**config.mk**
```make
export PLATFORM = asap7
export DESIGN_NAME = f_mult_pipe
export DESIGN_NICKNAME = d
export VERILOG_FILES = /design/src/rtl/f_mult_pipe.sv
export SDC_FILE = /design/constraint.sdc
export NUM_CORES = 2
export LEC_CHECK = 0
export ABC_CLOCK_PERIOD_IN_PS = 1600
export CELL_PAD_IN_SITES_DETAIL_PLACEMENT = 0
export CELL_PAD_IN_SITES_GLOBAL_PLACEMENT = 1
export CORE_UTILIZATION = 30
export CORNER = BC
export CTS_CLUSTER_DIAMETER = 15
export DETAILED_ROUTE_END_ITERATION = 8
export DONT_BUFFER_PORTS = 1
export PLACE_DENSITY_LB_ADDON = 0.1
export REMOVE_ABC_BUFFERS = 1
export SLEW_MARGIN = 20
export SYNTH_ARGS = -nofsm -noshare
export SYNTH_HDL_FRONTEND = slang
export SYNTH_SLANG_ARGS = --single-unit
export TNS_END_PERCENT = 100
```
**constraint.sdc**
```tcl
# times in ps, capacitances in fF
create_clock -name clk -period 1600 [get_ports clk]
set_clock_uncertainty 15 [all_clocks]
set_input_delay 160 -clock clk [delete_from_list [all_inputs] [get_ports clk]]
set_output_delay 160 -clock clk [all_outputs]
set_load 0.5 [all_outputs]
```
**src/rtl/f_mult_pipe.sv**
```systemverilog
// Three-stage IEEE-754 multiplier (classify/multiply, normalise, round) for any EXP_W/MAN_W format.
// Latency 3 cycles from accept to out_valid; one op per cycle; the whole pipe freezes while the output is held.
module f_mult_pipe #(
    parameter int EXP_W = 8,
    parameter int MAN_W = 23
) (
    input  logic                   clk,
    input  logic                   reset,
    input  logic                   in_valid,
    output logic                   in_ready,
    input  logic [EXP_W+MAN_W:0]   a,
    input  logic [EXP_W+MAN_W:0]   b,
    input  logic [2:0]             rounding,
    output logic                   out_valid,
    input  logic                   out_ready,
    output logic [EXP_W+MAN_W:0]   y,
    output logic [4:0]             flags
);
    localparam int W       = 1 + EXP_W + MAN_W;
    localparam int SW      = MAN_W + 1;
    localparam int PW      = 2 * SW;
    localparam int EW2     = EXP_W + 2;
    localparam int LZ_W    = $clog2(PW);
    localparam int EN_W    = EW2 + LZ_W + 1;
    localparam int SH_W    = $clog2(MAN_W + 4);
    localparam int BIAS    = 2**(EXP_W-1) - 1;
    localparam int EXP_MAX = 2**EXP_W - 1;

    localparam logic [W-1:0] QNAN = {1'b0, {EXP_W{1'b1}}, 1'b1, {(MAN_W-1){1'b0}}};
    localparam logic [W-2:0] INF_MAG = {{EXP_W{1'b1}}, {MAN_W{1'b0}}};
    localparam logic [W-2:0] MAX_MAG = {{(EXP_W-1){1'b1}}, 1'b0, {MAN_W{1'b1}}};

    logic w_stall;
    assign w_stall   = out_valid & ~out_ready;
    assign in_ready  = ~reset & ~w_stall;

    // ---------------- S1: classify, exponent sum, significand product
    logic             w_sa, w_sb, w_sign;
    logic [EXP_W-1:0] w_ea, w_eb, w_a_e, w_b_e;
    logic [MAN_W-1:0] w_ma, w_mb;
    logic             w_a_nan, w_a_snan, w_a_inf, w_a_zero, w_a_expz;
    logic             w_b_nan, w_b_snan, w_b_inf, w_b_zero, w_b_expz;
    logic [SW-1:0]    w_a_sig, w_b_sig;
    logic             w_spec, w_spec_nv;
    logic [W-1:0]     w_spec_y;
    logic signed [EW2-1:0] w_e;
    logic [PW-1:0]    w_prod;

    assign {w_sa, w_ea, w_ma} = a;
    assign {w_sb, w_eb, w_mb} = b;
    assign w_sign   = w_sa ^ w_sb;

    assign w_a_expz = ~|w_ea;
    assign w_a_nan  = (&w_ea) & (|w_ma);
    assign w_a_snan = w_a_nan & ~w_ma[MAN_W-1];
    assign w_a_inf  = (&w_ea) & ~(|w_ma);
    assign w_a_zero = w_a_expz & ~(|w_ma);
    assign w_a_sig  = {~w_a_expz, w_ma};
    assign w_a_e    = w_a_expz ? EXP_W'(1) : w_ea;

    assign w_b_expz = ~|w_eb;
    assign w_b_nan  = (&w_eb) & (|w_mb);
    assign w_b_snan = w_b_nan & ~w_mb[MAN_W-1];
    assign w_b_inf  = (&w_eb) & ~(|w_mb);
    assign w_b_zero = w_b_expz & ~(|w_mb);
    assign w_b_sig  = {~w_b_expz, w_mb};
    assign w_b_e    = w_b_expz ? EXP_W'(1) : w_eb;

    assign w_e    = EW2'(w_a_e) + EW2'(w_b_e) - EW2'(BIAS);
    assign w_prod = PW'(w_a_sig) * PW'(w_b_sig);

    always_comb begin
        w_spec    = 1'b0;
        w_spec_nv = 1'b0;
        w_spec_y  = '0;
        if (w_a_nan | w_b_nan) begin
            w_spec    = 1'b1;
            w_spec_y  = QNAN;
            w_spec_nv = w_a_snan | w_b_snan;
        end else if ((w_a_inf & w_b_zero) | (w_a_zero & w_b_inf)) begin
            w_spec    = 1'b1;
            w_spec_y  = QNAN;
            w_spec_nv = 1'b1;
        end else if (w_a_inf | w_b_inf) begin
            w_spec    = 1'b1;
            w_spec_y  = {w_sign, INF_MAG};
        end else if (w_a_zero | w_b_zero) begin
            w_spec    = 1'b1;
            w_spec_y  = {w_sign, {(W-1){1'b0}}};
        end
    end

    logic                  r1_vld, r1_sign, r1_spec, r1_spec_nv;
    logic [W-1:0]          r1_spec_y;
    logic [2:0]            r1_rm;
    logic signed [EW2-1:0] r1_e;
    logic [PW-1:0]         r1_prod;

    always_ff @(posedge clk or posedge reset) begin
        if (reset) begin
            r1_vld     <= 1'b0;
            r1_sign    <= 1'b0;
            r1_spec    <= 1'b0;
            r1_spec_nv <= 1'b0;
            r1_spec_y  <= '0;
            r1_rm      <= '0;
            r1_e       <= '0;
            r1_prod    <= '0;
        end else if (!w_stall) begin
            r1_vld     <= in_valid;
            r1_sign    <= w_sign;
            r1_spec    <= w_spec;
            r1_spec_nv <= w_spec_nv;
            r1_spec_y  <= w_spec_y;
            r1_rm      <= rounding;
            r1_e       <= w_e;
            r1_prod    <= w_prod;
        end
    end

    // ---------------- S2: normalise, denormalise tiny results, collect guard/round/sticky
    logic [LZ_W-1:0]       w_lz;
    logic [PW-1:0]         w_norm, w_den, w_sel;
    logic signed [EN_W-1:0] w_en;
    logic [EN_W-1:0]       w_shf;
    logic [SH_W-1:0]       w_sh;
    logic                  w_tiny, w_lost;

    always_comb begin
        w_lz = '0;
        for (int i = 0; i < PW; i++) begin
            if (r1_prod[i]) w_lz = LZ_W'(PW - 1 - i);
        end
    end

    // Biased exponent of a value whose leading one sits at the product MSB.
    assign w_en   = EN_W'(r1_e) + EN_W'(1) - EN_W'(w_lz);
    assign w_norm = r1_prod << w_lz;
    assign w_tiny = w_en[EN_W-1] | (w_en == '0);
    assign w_shf  = EN_W'(1) - w_en;
    assign w_sh   = (w_shf > EN_W'(MAN_W + 3)) ? SH_W'(MAN_W + 3) : SH_W'(w_shf);
    assign w_den  = w_norm >> w_sh;
    assign w_lost = |(w_norm & ((PW'(1) << w_sh) - PW'(1)));
    assign w_sel  = w_tiny ? w_den : w_norm;

    logic                  r2_vld, r2_sign, r2_spec, r2_spec_nv, r2_tiny;
    logic [W-1:0]          r2_spec_y;
    logic [2:0]            r2_rm;
    logic [MAN_W:0]        r2_mant;
    logic                  r2_g, r2_r, r2_s;
    logic [EN_W-1:0]       r2_exp;

    always_ff @(posedge clk or posedge reset) begin
        if (reset) begin
            r2_vld     <= 1'b0;
            r2_sign    <= 1'b0;
            r2_spec    <= 1'b0;
            r2_spec_nv <= 1'b0;
            r2_tiny    <= 1'b0;
            r2_spec_y  <= '0;
            r2_rm      <= '0;
            r2_mant    <= '0;
            r2_g       <= 1'b0;
            r2_r       <= 1'b0;
            r2_s       <= 1'b0;
            r2_exp     <= '0;
        end else if (!w_stall) begin
            r2_vld     <= r1_vld;
            r2_sign    <= r1_sign;
            r2_spec    <= r1_spec;
            r2_spec_nv <= r1_spec_nv;
            r2_tiny    <= w_tiny;
            r2_spec_y  <= r1_spec_y;
            r2_rm      <= r1_rm;
            r2_mant    <= w_sel[PW-1:MAN_W+1];
            r2_g       <= w_sel[MAN_W];
            r2_r       <= w_sel[MAN_W-1];
            r2_s       <= (|w_sel[MAN_W-2:0]) | (w_tiny & w_lost);
            r2_exp     <= w_tiny ? '0 : w_en;
        end
    end

    // ---------------- S3: round, overflow saturation, specials override
    logic             w_inex, w_inc, w_ovf, w_ovf_inf;
    logic [MAN_W+1:0] w_sum;
    logic [EN_W-1:0]  w_exp_r;
    logic [W-1:0]     w_y;
    logic [4:0]       w_flags;

    assign w_inex = r2_g | r2_r | r2_s;

    always_comb begin
        w_inc     = r2_g & (r2_r | r2_s | r2_mant[0]);
        w_ovf_inf = 1'b1;
        case (r2_rm)
            3'b001: begin w_inc = 1'b0;               w_ovf_inf = 1'b0;     end
            3'b010: begin w_inc = r2_sign & w_inex;   w_ovf_inf = r2_sign;  end
            3'b011: begin w_inc = ~r2_sign & w_inex;  w_ovf_inf = ~r2_sign; end
            3'b100: begin w_inc = r2_g;                                     end
            default: ;
        endcase
    end

    // A subnormal that rounds up into the hidden-bit position becomes the smallest normal.
    assign w_sum   = {1'b0, r2_mant} + (MAN_W+2)'(w_inc);
    assign w_exp_r = (r2_exp == '0) ? EN_W'(w_sum[MAN_W]) : r2_exp + EN_W'(w_sum[MAN_W+1]);
    assign w_ovf   = w_exp_r >= EN_W'(EXP_MAX);

    always_comb begin
        w_y     = {r2_sign, w_exp_r[EXP_W-1:0], w_sum[MAN_W-1:0]};
        w_flags = {3'b000, r2_tiny & w_inex, w_inex};
        if (r2_spec) begin
            w_y     = r2_spec_y;
            w_flags = {r2_spec_nv, 4'b0000};
        end else if (w_ovf) begin
            w_y     = {r2_sign, w_ovf_inf ? INF_MAG : MAX_MAG};
            w_flags = 5'b00101;
        end
    end

    logic         r3_vld;
    logic [W-1:0] r3_y;
    logic [4:0]   r3_flags;

    always_ff @(posedge clk or posedge reset) begin
        if (reset) begin
            r3_vld   <= 1'b0;
            r3_y     <= '0;
            r3_flags <= '0;
        end else if (!w_stall) begin
            r3_vld   <= r2_vld;
            r3_y     <= w_y;
            r3_flags <= w_flags;
        end
    end

    assign out_valid = r3_vld;
    assign y         = r3_y;
    assign flags     = r3_flags;

endmodule

```
After elaboration in Yosys (flattened, before gate mapping)
Cells that the tools add are included.

Flip-flop bits (word level): 219. Bits of input ports: 71. Output and inout port bits: 39. Word-level logic and storage cells: 162.

Add/sub/neg operators: 8. Multipliers: 1. Order comparisons: 2. Equality and inequality tests: 4. Shift-type cells: 3. Muxes and demuxes: 71. Bitwise operators: 38. Reduce and logical (&&, ||, !) cells: 12.

Operator list (count): $mux 6 (48); $mux 32 (5); $and 48x48->48 (1); $mul 24x24->48 (1); $mux 48 (1); $reduce_or 48->1 (1); $shl 1x5->48 const A (1); $shl 48x6->48 (1); $shr 48x5->48 (1); $sub 48x1->48 const B (1); $reduce_or 23->1 (2); $logic_not 17->1 (2); $mux 17 (2); $mux 31 (1); $add 24x1->25 (1); $mux 24 (1); $reduce_or 22->1 (1); $add 17x1->17 (1); $and 1x1->1 (17); $ge 17x8->1 const B (1); $gt 17x5->1 const B (1); $mux 8 (2); $reduce_and 8->1 (2); $reduce_or 8->1 (2); 17 further kinds (42).

Depth between registers and ports, before layout
Word-level depth: 58. Depth in mapped cells: 43.

Worst setup path after synthesis
Ideal clock, no wire load.

Path type: input to register. From: in a[1]. To: reg r1_prod[46]. Library setup time: 14.7 ps. Arrival: 1077.3 ps. Setup slack: 493.0 ps. Cell stages on the path: 42. Cells stage by stage: BUFx2 -> BUFx2 -> BUFx2 -> AND2x2 -> XNOR2x2 -> FAx1 -> INVx1 -> AND3x1 -> AO21x1 -> AO22x1 -> AO32x1 -> XNOR2x2 -> XOR2x2 -> FAx1 -> INVx1 -> FAx1 -> MAJx2 -> MAJx2 -> (+6 left out) -> NOR2x1 -> AO221x1 -> AO21x1 -> OA211x2 -> OR2x2 -> AO21x1 -> OA211x2 -> OA21x2 -> AO21x1 -> MAJx2 -> OAI21x1 -> AND3x1 -> OR2x2 -> AO21x1 -> AND3x1 -> OA21x2 -> XNOR2x2 -> AO21x1.

Longest elaborated chain between the ends: 1.

RTL lines: start, declared (line 11) `input logic [EXP_W+MAN_W:0] a,`; $mul 24x24->48 (line 70) `assign w_prod = PW'(w_a_sig) * PW'(w_b_sig);`; end signal, assigned (line 117) `r1_prod <= w_prod;`; end, declared (line 97) `logic [PW-1:0] r1_prod;`.

Every way passes these cells. A chain may end at the register's enable or synchronous reset.

Final worst setup path
From: in a[10]. To: reg r1_prod[46].

Same word-level chain as after synthesis.

==> impl_metrics.yaml <==
worst_setup_path:
  regToRegSetupSlack_ps: 543
  arrival_ps: 1130
  crit_fanout: 25
  r2r-start: "r1_prod[0]"
  crit_top_cell: "FAx1"
  worst-path-buf-inv: 4
  cpPeakStageDelay_ps: 152
  path_class: "in -> reg"
  crit_family: "adder cells"
  startpoint_type: "input port"
  crit_slowest_cell: "FAx1"
  cp.required_ps: 1629
  worst_r2r_path_depth: 27
  r2r_end: "r2_s"
  end_kind: "register"
synthesis:
  synth_seq_area_share: 0.1172
  syn_inst: 4477
  synth-async-reset-ratio: 1.000
  synth_top_area_cell: "FAx1"
  ys_top_cells_by_area: "FAx1 20%, AND2x2 12%, DFFASRHQNx1 12%"
  avgSynthCellArea_sq_um: 0.1106
  synth_flop_cell: "DFFASRHQNx1"
  synth_area_sq_um: 495.0
  synth_top_cell_area_share: 0.1983
  synth.distinct_cells: 52
  yosys_register_bits: 153
  yosysWarnings: 1
die:
  die_w_um: 42.62
  die-area_sq_um: 1817
  core_area_sq_um: 1642
  initial_core_util: 0.3014
  fp-row-count: 150
  fp.dieH_um: 42.62
  pin_count: 110
clock_network:
  postCtsSetupBuffers: 0
  cts_hold_buf: 0
  root_buffer: "BUFx8"
  clock_latency_ps: 66
  cts_tree: "built"
  cts_sinks: 153
  cts_resized: 0
  h-tree-depth: 4
  path_clk_slew_ps: 12
  clockBufferDepth: 2
  cts-buffers-inserted: 17
detailed_routing:
  drc: 0
  wl_per_cell_um: 2.853
  dr_total_vias: 35230
  viasPerCell: 7.379
  drtAntennaViolNets: 0
  drtPass1Iterations: 4
  wirelength_mm: 13.63
  drtIter0Drc: 788
global_route:
  grt_pass1_vias: 33450
  gr-usage-all-layers: 0.09085
  grt_max_degree: 89
  overflow: 0
  grt_first_pass_wirelength_mm: 20.42
outcome:
  status: "finished, final reports clean"
hold_path:
  min_path_type: "reg -> reg"
  hold_depth: 1
  hold_path_startpoint: "r2_vld"
  hold_end: "out_valid"
timing:
  hold_viol: 0
  rsz0062_at_grt: "no"
  tightest_slew_ps: 238.4
  slew_headroom: 0.2551
  finalSetupViolCount: 0
  period_minus_slack_ps: 1101
  slew_viol_final: 0
  max_freq_ghz: 0.9086
  fin_setup_tns_ps: 0
  whs_ps: 21.18
  min_period_over_period: 0.6879
finish:
  num-nets-final: 4938
  final_common_cell: "INVx1"
  drive_gt1_frac: 0.3248
  mostFrequentLayoutCells: "941 x INVx1, 704 x AND2x2, 481 x FAx1"
  area_delta_synth_final_pct: 1.375
  diodes: 0
placed_design:
  io_buffers: 0
  place.detailed.hpwl_mm: 10.92
  gp_congestion: 0.5664
flow_run:
  drv_cap: 0
final cells by class:
type / instances / area, sq um
clock buffer: 18 / 5.380
clock inverter: 14 / 2.945
fill: 8505 / 1141
inverter: 942 / 41.23
multi-input combinational: 3102 / 374.5
sequential: 153 / 58.00
tap: 376 / 10.96
tie: 154 / 6.736
timing repair buffer: 16 / 2.041
logic make-up (layout without fill, tap and decap cells):
group | after synthesis | after routing | synth area share
other cells | 2 | 154 | 0.0001767
flops | 153 | 153 | 0.1172
compound gates | 785 | 785 | 0.1843
buf+inv | 1220 | 990 | 0.1262
fa+ha+maj | 519 | 519 | 0.2084
simple gates | 1539 | 1539 | 0.2797
xor+xnor | 259 | 259 | 0.08394
metrics by stage:
step | setup slack (ps) | instances | area [sq um] | utilization
global placement | 437.3 | 4741 | 492.9 | 0.3001
detailed placement | 437.8 | 4741 | 492.9 | 0.3001
floorplan | 529.8 | 4351 | 480.4 | -
CTS | 503.5 | 4773 | 501.2 | 0.3051
finish | 499.4 | 4775 | 501.8 | 0.3055
global route | 465.3 | 4775 | 501.8 | 0.3055
worst max path at each step:
stage | start | endpoint | slack, ps | cells after the start
2_1_floorplan | a[6] | r1_prod[46] | 530 | 40
3_3_place_gp | a[10] | r1_prod[46] | 437 | 36
3_5_place_dp | a[10] | r1_prod[46] | 438 | 36
4_1_cts | a[10] | r1_prod[46] | 504 | 36
5_1_grt | a[9] | r1_prod[47] | 465 | 37
6_report | a[10] | r1_prod[46] | 499 | 36
sequential cells by signal (all words and copies together) (netlist names), 3 cells and up:
name       count
flags          4
r2_rm          3
y             32
r2_mant       24
r1_spec_y      3
r2_exp        10
r1_prod       48
r2_spec_y      3
r1_rm          3
r1_e          10
worst reg2reg max path: stages, from the launching register on:
cell,delay (ps)
DFFASRHQNx1,60
AND2x4,25
OA211x2,22
OA211x2,23
OA211x2,23
OA211x2,23
OA211x2,23
OA211x2,24
OA211x2,23
OA211x2,23
OAI21x1,13
AOI221x1,53
OA21x2,40
NOR2x1,12
AND3x1,22
FAx1,150
AND5x1,57
AND3x2,33
AND4x1,54
OA211x2,58
NOR2x1,77
AO33x2,62
AO221x1,29
AND2x2,18
AO21x1,19
OR4x1,28
OA33x2,26
OA21x2,17
synth_stat cells (all sizes together) (75+ instances only):
library cell and count:
AND2 705, AND3 137, AO21 204, AOI21 111
BUF 278, DFFASRHQN 153, FA 481, INV 942
NAND2 231, NOR2 136, OA21 146, OA211 75
OR2 89, OR3 133, XNOR2 179, XOR2 80
metal layers:
layer,routed length (um),part of all wire,track usage
M2,5672,0.42,0.2145
M3,7118,0.52,0.1976
M4,695,0.051,0.01675
M5,139,0.010,0.009137
M6,0,0,0
M7,0,0,0
Power is not shown: default switching activity piles up to over one toggle a cycle in this logic, so the estimate is an artifact.
